==> src/rtl/hazard_stall_ctrl_pkg.sv <==
`default_nettype none
// ============================================================================
// Module  : hazard_stall_ctrl_pkg
// Purpose : Shared state encodings, register-index constants and the
//           load-use compare used by the hazard/stall sequencer.
// Rev     : 1.0  initial release
// ============================================================================
package hazard_stall_ctrl_pkg;

    // Sequencer state, explicit 2-bit encoding
    typedef logic [1:0] state_t;

    localparam state_t     c_ST_RUN     = 2'd0;
    localparam state_t     c_ST_LDSTALL = 2'd1;
    localparam state_t     c_ST_MEMWAIT = 2'd2;

    // X31 as a destination is XZR: writes are discarded, so it never hazards
    localparam logic [4:0] c_XZR_IDX    = 5'd31;

    // Remaining load-stall cycles never exceed 2 (LOAD_STALL_CYCLES <= 3)
    localparam int         c_LDCNT_W    = 2;

    // True when the ID instruction reads the register a load in EX will write
    function automatic logic isLoadUse(
        input logic       memRead,
        input logic [4:0] exRd,
        input logic [4:0] idRn,
        input logic [4:0] idRm,
        input logic       usesRm
    );
        return memRead && (exRd != c_XZR_IDX) &&
               ((exRd == idRn) || (usesRm && (exRd == idRm)));
    endfunction

endpackage
`default_nettype wire

==> src/rtl/hazard_stall_ctrl_sat_counter.sv <==
`default_nettype none
// ============================================================================
// Module  : sat_counter
// Purpose : Up-counter that sticks at all-ones, with enable and an
//           asynchronous active-low clear.
// Rev     : 1.0  initial release
// ============================================================================
module sat_counter #(
    parameter int WIDTH = 16
) (
    input  logic             clk,
    input  logic             i_clrN,
    input  logic             i_en,
    output logic [WIDTH-1:0] o_count
);

    logic [WIDTH-1:0] r_count;

    // Count enabled cycles, holding at the maximum instead of wrapping
    always_ff @(posedge clk or negedge i_clrN) begin
        if (!i_clrN) begin
            r_count <= '0;
        end else if (i_en && (r_count != {WIDTH{1'b1}})) begin
            r_count <= r_count + 1'b1;
        end
    end

    assign o_count = r_count;

endmodule
`default_nettype wire

==> src/rtl/hazard_stall_ctrl.sv <==
`default_nettype none
// ============================================================================
// Module  : hazard_stall_ctrl
// Purpose : Hazard and stall sequencer beside the ID stage. Injects load-use
//           bubbles, holds the whole pipe during data-memory waits and
//           flushes the younger stages when a branch resolves taken in MEM.
// Rev     : 1.0  initial release
// ============================================================================
module hazard_stall_ctrl
    import hazard_stall_ctrl_pkg::*;
#(
    parameter int LOAD_STALL_CYCLES = 1,
    parameter int MEM_TIMEOUT       = 64,
    parameter int CNT_W             = 16
) (
    input  logic             clk,
    input  logic             rst_n,
    input  logic             IDEX_MemRead,
    input  logic [4:0]       IDEX_Rd,
    input  logic [4:0]       IFID_Rn,
    input  logic [4:0]       IFID_Rm,
    input  logic             IFID_UsesRm,
    input  logic             BranchTaken,
    input  logic             MemBusy,
    output logic             Stall,
    output logic             PCWrite,
    output logic             IFIDWrite,
    output logic             PipeHold,
    output logic             FlushIFID,
    output logic             FlushIDEX,
    output logic             FlushEXMEM,
    output logic [CNT_W-1:0] StallCount,
    output logic             MemTimeout
);

    localparam int                    c_BUSY_W  = $clog2(MEM_TIMEOUT + 1);
    localparam logic [c_BUSY_W-1:0]   c_BUSY_MAX = c_BUSY_W'(MEM_TIMEOUT);
    localparam logic [c_LDCNT_W-1:0]  c_LD_INIT  = c_LDCNT_W'(LOAD_STALL_CYCLES - 1);

    state_t                r_state;
    state_t                w_nextState;
    state_t                w_evalState;
    logic [c_LDCNT_W-1:0]  r_ldCnt;
    logic [c_LDCNT_W-1:0]  w_ldCntNext;
    logic [c_BUSY_W-1:0]   r_busyCnt;
    logic                  r_memTimeout;
    logic                  w_luh;
    logic                  w_cntEn;

    assign w_luh = isLoadUse(IDEX_MemRead, IDEX_Rd, IFID_Rn, IFID_Rm, IFID_UsesRm);

    // Leaving MEMWAIT, the same cycle behaves as the state being resumed
    assign w_evalState = (r_state == c_ST_MEMWAIT)
                       ? ((r_ldCnt != '0) ? c_ST_LDSTALL : c_ST_RUN)
                       : r_state;

    // State and remaining-bubble registers
    always_ff @(posedge clk or negedge rst_n) begin
        if (!rst_n) begin
            r_state <= c_ST_RUN;
            r_ldCnt <= '0;
        end else begin
            r_state <= w_nextState;
            r_ldCnt <= w_ldCntNext;
        end
    end

    // Next state and output decode; priority MemBusy > BranchTaken > load-use
    always_comb begin
        Stall       = 1'b0;
        PCWrite     = 1'b1;
        IFIDWrite   = 1'b1;
        PipeHold    = 1'b0;
        FlushIFID   = 1'b0;
        FlushIDEX   = 1'b0;
        FlushEXMEM  = 1'b0;
        w_nextState = c_ST_RUN;
        w_ldCntNext = r_ldCnt;

        if (!rst_n) begin
            // Keep the front end frozen and bubbles flowing while in reset
            Stall     = 1'b1;
            PCWrite   = 1'b0;
            IFIDWrite = 1'b0;
        end else if (MemBusy) begin
            // Freeze everything; a pending load stall resumes afterwards
            PipeHold    = 1'b1;
            PCWrite     = 1'b0;
            IFIDWrite   = 1'b0;
            w_nextState = c_ST_MEMWAIT;
        end else if (BranchTaken) begin
            // Younger instructions are wrong-path, so any load stall is moot
            FlushIFID   = 1'b1;
            FlushIDEX   = 1'b1;
            FlushEXMEM  = 1'b1;
            w_ldCntNext = '0;
        end else if (w_evalState == c_ST_LDSTALL) begin
            Stall     = 1'b1;
            PCWrite   = 1'b0;
            IFIDWrite = 1'b0;
            if (r_ldCnt <= c_LDCNT_W'(1)) begin
                w_ldCntNext = '0;
            end else begin
                w_ldCntNext = r_ldCnt - 1'b1;
                w_nextState = c_ST_LDSTALL;
            end
        end else if (w_luh) begin
            Stall     = 1'b1;
            PCWrite   = 1'b0;
            IFIDWrite = 1'b0;
            if (LOAD_STALL_CYCLES > 1) begin
                w_ldCntNext = c_LD_INIT;
                w_nextState = c_ST_LDSTALL;
            end
        end
    end

    // Consecutive busy-cycle counter and sticky timeout flag
    always_ff @(posedge clk or negedge rst_n) begin
        if (!rst_n) begin
            r_busyCnt    <= '0;
            r_memTimeout <= 1'b0;
        end else if (MemBusy) begin
            if (r_busyCnt != c_BUSY_MAX) begin
                r_busyCnt <= r_busyCnt + 1'b1;
            end
            if (r_busyCnt == (c_BUSY_MAX - 1'b1)) begin
                r_memTimeout <= 1'b1;
            end
        end else begin
            r_busyCnt <= '0;
        end
    end

    assign MemTimeout = r_memTimeout;
    assign w_cntEn    = Stall | PipeHold;

    sat_counter #(
        .WIDTH (CNT_W)
    ) u_stallCnt (
        .clk     (clk),
        .i_clrN  (rst_n),
        .i_en    (w_cntEn),
        .o_count (StallCount)
    );

endmodule
`default_nettype wire

==> config.mk <==
export PLATFORM = asap7
export DESIGN_NAME = hazard_stall_ctrl
export DESIGN_NICKNAME = d
export VERILOG_FILES = /design/src/rtl/hazard_stall_ctrl_pkg.sv /design/src/rtl/hazard_stall_ctrl_sat_counter.sv /design/src/rtl/hazard_stall_ctrl.sv
export SDC_FILE = /design/constraint.sdc
export NUM_CORES = 1
export LEC_CHECK = 0
export BUFFER_PORTS_ARGS = -buffer_cell BUFx2_ASAP7_75t_R
export CAP_MARGIN = 30
export CORE_MARGIN = 3
export CORE_UTILIZATION = 40
export CORNER = TC
export DETAILED_ROUTE_END_ITERATION = 6
export GPL_ROUTABILITY_DRIVEN = 0
export PLACE_DENSITY = 0.76
export SYNTH_ARGS = -nofsm -noshare
export SYNTH_HDL_FRONTEND = slang
export SYNTH_SLANG_ARGS = --single-unit
==> constraint.sdc <==
# times in ps, capacitances in fF
create_clock -name clk -period 930 [get_ports clk]
set_input_delay 46.5 -clock clk [delete_from_list [all_inputs] [get_ports clk]]
set_output_delay 46.5 -clock clk [all_outputs]
set_load 5 [all_outputs]
==> impl_metrics.json, run 1 <==
{
  "critPathMaxStageDelay_ps": 68,
  "wl_um": 490,
  "design.die.area_sq_um": 189,
  "grt_most_used_layer": "M2",
  "final_area_sq_um": 29.4,
  "cp_cell_sequence": "INVx1 > OA211x2 > OR5x1 > OA211x2 > INVx1 > BUFx2",
  "htreeDepth": 1,
  "vias_per_cell": 5.63,
  "synth_top_area_share": 0.442,
  "crit_type": "reg2out",
  "ctsHoldBuffers": 0,
  "synth_cells": 164,
  "period_needed_ps": 388,
  "fp.dieH_um": 13.7,
  "grt_usage": 0.0316,
  "use_m4": 0.0305,
  "slew_headroom": 0.591,
  "clockBufferDepth": 2,
  "setup_viol": 0,
  "p_leak_nw": 19.6,
  "fillers": 305,
  "synth_area_sq_um": 24.0,
  "p_per_area_nw_per_um2": 4350,
  "root_buffer": "BUFx2",
  "fin_setup_tns_ps": 0,
  "synthTopCellsByCount": "INVx1, DFFASRHQNx1, XNOR2x2",
  "firstDrtPassIters": 4,
  "hold_path_class": "in2async",
  "post_drt_wl_per_cell_um": 1.72,
  "cts.sink_count": 28,
  "grt.m2_usage": 0.0574,
  "tightestPinTransition_ps": 131,
  "hpwl_um": 424,
  "rsz0062_at_grt": "no",
  "synth_ff_type": "DFFASRHQNx1",
  "crit_path_start_kind": "flop",
  "fin_nets": 254,
  "initial_core_util": 0.427,
  "synthArstFlopShare": 1.00,
  "finClkSkew_ps": 5.18,
  "top_level_ports": 45,
  "synth.largest_area_cell": "DFFASRHQNx1",
  "cts-resized-gates": 0,
  "final.period_utilization": 0.417,
  "p_total_mw": 0.128,
  "grt_max_degree": 32,
  "vias": 1604,
  "final_core_util": 0.523,
  "path_clk_slew_ps": 44,
  "endpoint_kind": "output port",
  "area_growth_pct": 22.5,
  "fmax_mhz": 2580,
  "crit_required_ps": 884,
  "die_w_um": 13.7,
  "yosysSeqAreaShare": 0.442,
  "crit_buf_inv": 3,
  "synthDistinctLibCells": 26,
  "avgSynthCellArea_sq_um": 0.146,
  "grt_pass1_vias": 1544,
  "coreArea_sq_um": 56.3,
  "cts_tree": "built",
  "portBuffers": 44,
  "critPathMaxFanout": 16,
  "max-cap-violations": 0,
  "grt_pass1_wl_um": 771,
  "regArea_sq_um": 10.6,
  "report.final.slew_viol_count": 0,
  "cts_buffers": 3,
  "drc": 0,
  "ys_seq_elements": 28,
  "yosys_warnings": 1,
  "drt-initial-drc-count": 36,
  "outcome": "completed",
  "clock_latency_ps": 51,
  "final_hold_viol_count": 0,
  "post-cts-setup-buffers": 0,
  "synth_most_common_cell": "INVx1",
  "rows": 27,
  "crit_family": "compound AO/OA/AOI/OAI gates",
  "synthTopCellsByArea": "DFFASRHQNx1, XNOR2x2, XNOR2x1, INVx1, AND3x1",
  "placed_cell_area_sq_um": 29.2,
  "slowest_stage": "DFFASRHQNx1",
  "multi_input_area_sq_um": 11.2,
  "num_antenna_cells": 0,
  "arrival_ps": 341,
  "drive_above_1_share": 0.351,
  "postRouteAntennaNets": 0,
  "grt_util_m3": 0.0550,
  "ir_worst_vdd_mv": 0.841,
  "gr-total-overflow": 0
}
==> kinds of logic after synthesis <==
kind of cell | Yosys count | synth area share
AO/OA/AOI/OAI | 13 | 0.0583
XOR/XNOR | 25 | 0.174
buffers and inverters | 38 | 0.0886
flip-flops | 28 | 0.442
other | 1 | 0.00182
AND/OR/NAND/NOR | 59 | 0.236
==> worst register-to-register path, stage by stage, from the launching register on <==
cell and delay, ps:
DFFASRHQNx1 81, OR5x1 54, OR5x1 52, OR2x2 31, OR4x1 73, AND5x1 52
XNOR2x1 13
==> cell type report <==
type | instances | share of cell area
tap | 54 | 0.0535
sequential | 28 | 0.361
tie | 28 | 0.0416
clock buffer | 3 | 0.00743
inverter | 31 | 0.0461
timing repair buffer | 44 | 0.109
multi-input combinational | 97 | 0.382
==> power breakdown <==
part           internal (mW)  total [mW]  switching [mW]
sequential            0.0429      0.0539          0.0110
clock                0.00340      0.0132         0.00976
combinational         0.0250      0.0608          0.0358
total                 0.0713       0.128          0.0565
==> sequential cells by signal, indices dropped and copies added (netlist names) <==
name,flops
u_stallCnt.o_count,16
r_state,2
r_busyCnt,7
r_ldCnt,2
MemTimeout,1
==> worst paths after layout <==
| check | end | slack [ps] | start | cells after the start |
|---|---|---|---|---|
| max in group asynchronous | u_stallCnt.o_count[15]$_DFFE_PN0P_ | 890 | rst_n | 1 |
| min in group clk | r_state[0]$_DFF_PN0_ | 14 | BranchTaken | 3 |
| setup reg to reg | u_stallCnt.o_count[11]$_DFFE_PN0P_ | 560 | u_stallCnt.o_count[2]$_DFFE_PN0P_ | 6 |
| hold / removal | u_stallCnt.o_count[0]$_DFFE_PN0P_ | 7 | rst_n | 1 |
| setup / recovery | IFIDWrite | 542 | r_ldCnt[0]$_DFFE_PN0P_ | 6 |
| hold reg to reg | MemTimeout$_DFFE_PN0P_ | 54 | MemTimeout$_DFFE_PN0P_ | 1 |
==> cell usage in the layout (no fill, tap or decap) <==
master	n
NAND2x1	5
AND2x2	6
XNOR2x1	11
XOR2x2	1
BUFx2	47
AND4x1	5
AO21x1	4
OR4x1	3
OA211x2	3
OR2x2	4
INVx1	31
AND4x2	4
DFFASRHQNx1	28
NAND2x2	1
NOR2x1	4
OR3x1	8
XNOR2x2	13
OR5x1	3
OAI21x1	4
OA21x2	1
TIEHIx1	28
AND5x1	4
AO32x2	1
AND3x1	12
==> routing by layer <==
layer  vias to the layer above  wire length [um]
M7                           -                 0
M6                           0                 0
M5                           0                21
M4                          19               107
M3                         115               208
M2                         843               153
M1                         627                 -
==> stage by stage <==
stage | setup slack [ps] | hold slack [ps] | instances
after detailed placement | 559 | 57.5 | 282
after global routing | 527 | 7.93 | 285
final | 542 | 6.58 | 285
after floorplan | 580 | 25.3 | 191
after CTS | 541 | 8.72 | 285
after global placement | 565 | 56.5 | 282
Note: power is estimated with default switching activity, not from simulation.
==> inputs of run 2 (changes only) <==
Settings changed: PLACE_DENSITY 0.76 to 0.78.
Clock period 930 ps to 325 ps, I/O delays scaled along.
==> run 2 against run 1 <==
Net effect: die area stayed put; power grew to 3.2 times the previous value; register-to-register slack worse by 560 ps; sequential power grew to 2.7 times the previous value; sequential share of layout area is 2.4 points lower; cell count is 7.7% higher; flip-flop and latch count stayed put; global-route usage is 0.17 points higher; clock skew is 0.13 ps higher; critical endpoint is now u_stallCnt.o_count[14]$_DFFE_PN0P_; largest cell class unchanged.
==> impl_metrics.json, run 2 (same netlist as run 1, synthesis figures left out) <==
{
  "outcome": "completed",
  "clockBufferDepth": 2,
  "p_leak_nw": 22.8,
  "pwr-share-clk": 0.124,
  "dr_wl_m3_um": 222,
  "rows": 27,
  "intPower_mw": 0.237,
  "slowest_stage": "DFFASRHQNx1",
  "p_sw_mw": 0.169,
  "wl_um": 515,
  "area_growth_pct": 31.5,
  "setup_viol": 0,
  "p_per_area_nw_per_um2": 12900,
  "grt_usage": 0.0333,
  "grt_pass1_vias": 1649,
  "cts.sink_count": 28,
  "place_worst_setup_slack_ps": 6.72,
  "drive_above_1_share": 0.411,
  "fmax_mhz": 3100,
  "final_hold_viol_count": 0,
  "grt_pass1_wl_um": 811,
  "critPathMaxFanout": 7,
  "fin_setup_tns_ps": 0,
  "final_common_cell": "BUFx2",
  "cp_common_cell": "OR5x1",
  "num_antenna_cells": 0,
  "crit_path_start_kind": "flop",
  "layout_setup_ws_ps": 2.81,
  "ir_worst_vdd_mv": 3.56,
  "route.m4.wl_um": 94,
  "grt_max_degree": 31,
  "fin_nets": 275,
  "root_buffer": "BUFx2",
  "final_cell_mix": "BUFx2, INVx1, DFFASRHQNx1, TIEHIx1, BUFx3",
  "arrival_ps": 363,
  "portBuffers": 44,
  "final.period_utilization": 0.991,
  "clock_latency_ps": 53,
  "path_clk_slew_ps": 47,
  "wl_m2_um": 177,
  "hpwl_um": 427,
  "largest_reg_flops": 16,
  "cts_buffers": 3,
  "initial_core_util": 0.427,
  "coreArea_sq_um": 56.3,
  "finClkSkew_ps": 5.31,
  "die_w_um": 13.7,
  "crit_required_ps": 366,
  "period_needed_ps": 322,
  "post_drt_wl_per_cell_um": 1.68,
  "hold_path_class": "in2reg",
  "gr-total-overflow": 0,
  "firstDrtPassIters": 4,
  "cp_cell_sequence": "OR5x1 > OR5x1 > OR2x2 > OR4x1 > BUFx6f > NAND2x2 > AO32x2",
  "endpoint_kind": "flop",
  "sequentialPowerShare": 0.357,
  "crit_type": "reg2reg",
  "postRouteAntennaNets": 0,
  "combPwrFrac": 0.519,
  "top_level_ports": 45,
  "tightestPinTransition_ps": 87.8,
  "slew_headroom": 0.726,
  "rsz0062_at_grt": "yes",
  "cts_tree": "built",
  "report.final.slew_viol_count": 0,
  "vias_per_cell": 5.46,
  "vias": 1676,
  "max-cap-violations": 0,
  "htreeDepth": 1,
  "p_sw_frac": 0.416,
  "critPathMaxStageDelay_ps": 70,
  "drt-initial-drc-count": 31,
  "fp.dieH_um": 13.7,
  "design.die.area_sq_um": 189,
  "drc": 0
}
==> run 2: critical path, delay by kind of cell (launching register included) <==
| family | cells | cell delay [ps] |
|---|---|---|
| DFF | 1 | 70 |
| AOI/OAI and AO/OA | 1 | 31 |
| buffers and inverters | 1 | 25 |
| and+or+nand+nor | 5 | 184 |
==> run 2: metrics by stage <==
step	hold WS, ps	power (mW)	util	std cells	cell area [sq um]
floorplan	-4.91	0.285	-	191	25.2
global placement	45.8	0.355	0.537	293	30.2
detailed placement	45.0	0.357	0.537	293	30.2
CTS	0.169	0.406	0.551	302	31.0
global route	1.77	0.424	0.561	307	31.6
finish	2.35	0.406	0.561	307	31.6
==> run 2: path summary, 6_finish.rpt <==
path	slack, ps	end	cells after the start	startpoint
hold reg to reg	55	MemTimeout$_DFFE_PN0P_	1	MemTimeout$_DFFE_PN0P_
hold / removal	2	r_busyCnt[5]$_DFFE_PN0P_	3	MemBusy
min in group asynchronous	14	u_stallCnt.o_count[13]$_DFFE_PN0P_	4	rst_n
max in group asynchronous	281	u_stallCnt.o_count[2]$_DFFE_PN0P_	4	rst_n
setup / recovery	3	u_stallCnt.o_count[14]$_DFFE_PN0P_	7	u_stallCnt.o_count[3]$_DFFE_PN0P_
setup reg to reg	3	u_stallCnt.o_count[14]$_DFFE_PN0P_	7	u_stallCnt.o_count[3]$_DFFE_PN0P_
==> run 2: per-layer routing <==
metal / track usage / up-vias / part of all wire
M4: 0.0292 / 21 / 0.18
M1: - / 667 / -
M5: 0.0144 / 0 / 0.039
M3: 0.0593 / 95 / 0.43
M6: 0 / 0 / 0
M2: 0.0620 / 893 / 0.34
M7: 0 / - / 0
==> run 2: cell type report <==
cell class	count	area [sq um]
well taps	54	1.57
inverters	31	1.37
repair buffers	65	5.16
multi-input cells	97	11.2
fillers	319	24.7
clock buffers	4	0.394
tie cells	28	1.22
flip-flops and latches	28	10.6
==> run 2: power by group through the flow <==
stage	clock, mW	combinational (mW)	sequential (mW)
after floorplan	0	0.131	0.154
after global placement	0	0.207	0.148
after detailed placement	0	0.208	0.149
after CTS	0.0507	0.210	0.145
after global routing	0.0534	0.223	0.147
final	0.0501	0.211	0.145
==> run 2: what timing repair did <==
action / CTS / global route
hold buffers: 4 / 1
endpoints found under the setup margin: 2 / 8
endpoints found under the hold margin: 35 / 7
setup buffers: 1 / 3
gates resized for setup: 0 / 7
gates cloned: 0 / 1
pin swaps: 1 / 1
==> inputs of run 3 (changes only) <==
Settings changed: REMOVE_ABC_BUFFERS from default to 1.
==> run 3 against run 2 <==
Net effect: the run now ends with setup timing unresolved; design area increased by 0.37%; sequential share of layout area shrank 0.12 points; setup slack worse by 6.1 ps; fmax fell by 1.9%; utilization increased by 0.21 points; hold slack got worse by 0.80 ps; combinational power increased by 3%; flip-flop and latch count unchanged; clock skew increased by 1.8 ps; highest routed layer unchanged.
==> impl_metrics.json, run 3 (same netlist as run 1, synthesis figures left out) <==
{
  "post_drt_wl_per_cell_um": 1.68,
  "crit_path_start_kind": "flop",
  "largest_reg_flops": 16,
  "grt_usage": 0.0334,
  "gr-total-overflow": 0,
  "rsz0062_at_grt": "yes",
  "clockBufferDepth": 2,
  "rrSetupSlack_ps": -3,
  "slowest_stage": "DFFASRHQNx1",
  "wl_um": 520,
  "firstDrtPassIters": 4,
  "r2r-start": "u_stallCnt.o_count[0]$_DFFE_PN0P_",
  "cp_cell_sequence": "OR5x1 > OR5x1 > OR2x2 > OR4x1 > BUFx3 > AND4x1 > XNOR2x2",
  "vias_per_cell": 5.57,
  "tightestPinTransition_ps": 94.4,
  "ir_worst_vdd_mv": 3.70,
  "report.final.slew_viol_count": 0,
  "setup_viol": 4,
  "arrival_ps": 370,
  "postRouteAntennaNets": 0,
  "fmax_mhz": 3050,
  "final.period_utilization": 1.01,
  "rows": 27,
  "min-delay-start": "MemBusy",
  "root_buffer": "BUFx2",
  "grt_pass1_vias": 1648,
  "final_area_sq_um": 31.7,
  "fin_setup_tns_ps": -6.93,
  "layout_setup_ws_ps": -3.33,
  "slew_headroom": 0.705,
  "max-cap-violations": 0,
  "hpwl_um": 434,
  "final_cell_mix": "BUFx2, INVx1, DFFASRHQNx1, TIEHIx1, BUFx3",
  "cts_buffers": 3,
  "finClkSkew_ps": 7.09,
  "clock_latency_ps": 53,
  "cp_common_cell": "OR5x1",
  "htreeDepth": 1,
  "final_core_util": 0.563,
  "drc": 0,
  "top_level_ports": 45,
  "hold_path_class": "in2reg",
  "grt_pass1_wl_um": 818,
  "final_hold_viol_count": 0,
  "min_path_cells": 3,
  "crit_required_ps": 367,
  "cts_tree": "built",
  "multi_input_area_sq_um": 11.2,
  "fillers": 311,
  "wl_m2_um": 173,
  "crit_type": "reg2reg",
  "endpoint_kind": "flop",
  "hold-path-endpoint": "r_busyCnt[2]$_DFFE_PN0P_",
  "critPathMaxStageDelay_ps": 68,
  "die_w_um": 13.7,
  "final_common_cell": "BUFx2",
  "regArea_sq_um": 10.6,
  "violations": "setup timing",
  "fin_nets": 278,
  "route.m4.wl_um": 119,
  "grt_max_degree": 31,
  "p_per_area_nw_per_um2": 12700,
  "path_clk_slew_ps": 49,
  "cts.sink_count": 28,
  "portBuffers": 44,
  "period_needed_ps": 328,
  "fp.dieH_um": 13.7,
  "r2r.worst_path.cells": 7,
  "critPathMaxFanout": 4,
  "drive_above_1_share": 0.422,
  "initial_core_util": 0.427,
  "num_antenna_cells": 0,
  "outcome": "complete, but fails checks",
  "coreArea_sq_um": 56.3,
  "r2r_end": "u_stallCnt.o_count[13]$_DFFE_PN0P_",
  "area_growth_pct": 31.9,
  "vias": 1726,
  "dr_wl_m3_um": 216,
  "p_leak_nw": 22.9,
  "placed_cell_area_sq_um": 30.4,
  "fin_hold_ws_ps": 1.55,
  "design.die.area_sq_um": 189,
  "drt-initial-drc-count": 28
}
==> run 3: cell types whose count changed in the layout (fill, tap and decap cells not counted), sizes merged <==
| cell | previous run | this run |
|---|---|---|
| INV | 31 | 32 |
| BUF | 69 | 71 |
==> run 3: layer usage <==
layer  GRT usage  share of wire
M2        0.0610           0.33
M4        0.0404           0.23
M6             0              0
M5       0.00732          0.021
M3        0.0576           0.42
M7             0              0
==> run 3: worst max path at each step <==
stage                                            startpoint                                 end  slack (ps)  cells after the start
after floorplan           u_stallCnt.o_count[2]$_DFFE_PN0P_  u_stallCnt.o_count[11]$_DFFE_PN0P_         -30                      6
after global placement    u_stallCnt.o_count[4]$_DFFE_PN0P_  u_stallCnt.o_count[11]$_DFFE_PN0P_         0.6                      7
after detailed placement  u_stallCnt.o_count[4]$_DFFE_PN0P_  u_stallCnt.o_count[11]$_DFFE_PN0P_          -3                      7
after CTS                 u_stallCnt.o_count[0]$_DFFE_PN0P_  u_stallCnt.o_count[13]$_DFFE_PN0P_        -0.5                      7
after global routing      u_stallCnt.o_count[0]$_DFFE_PN0P_  u_stallCnt.o_count[13]$_DFFE_PN0P_          -8                      7
final                     u_stallCnt.o_count[0]$_DFFE_PN0P_  u_stallCnt.o_count[13]$_DFFE_PN0P_          -3                      7
==> run 3: metrics by stage <==
stage | setup slack, ps | power (mW) | std cells
2_1_floorplan | -29.8 | 0.281 | 184
3_3_place_gp | 0.642 | 0.361 | 296
3_5_place_dp | -2.99 | 0.362 | 296
4_1_cts | -0.470 | 0.404 | 308
5_1_grt | -8.09 | 0.417 | 310
6_report | -3.33 | 0.401 | 310
==> run 3: area by class of cell <==
type	instances	share of cell area
Clock buffer	3	0.00690
Clock inverter	1	0.00230
Inverter	31	0.0437
Multi-Input combinational cell	97	0.354
Sequential cell	28	0.335
Tap cell	54	0.0497
Tie cell	28	0.0387
Timing Repair Buffer	68	0.169
==> run 3: power breakdown <==
part           switching, mW  internal (mW)
sequential            0.0195          0.123
clock                 0.0304         0.0110
combinational          0.121         0.0970
total                  0.171          0.231
==> run 3: timing repair <==
item | CTS | global route
hold buffers | 5 | 0
setup endpoints to repair | 6 | 7
endpoints found under the hold margin | 35 | 0
gates resized for setup | 3 | 5
pin swaps | 8 | 2
setup buffers | 2 | 2
cloned | 1 | 0
==> run 3: worst max-delay path: cells and delay by family (launching register included) <==
kind	cells	cell delay, ps
xor+xnor	1	28
buf+inv	1	28
flops	1	68
simple gates	5	194
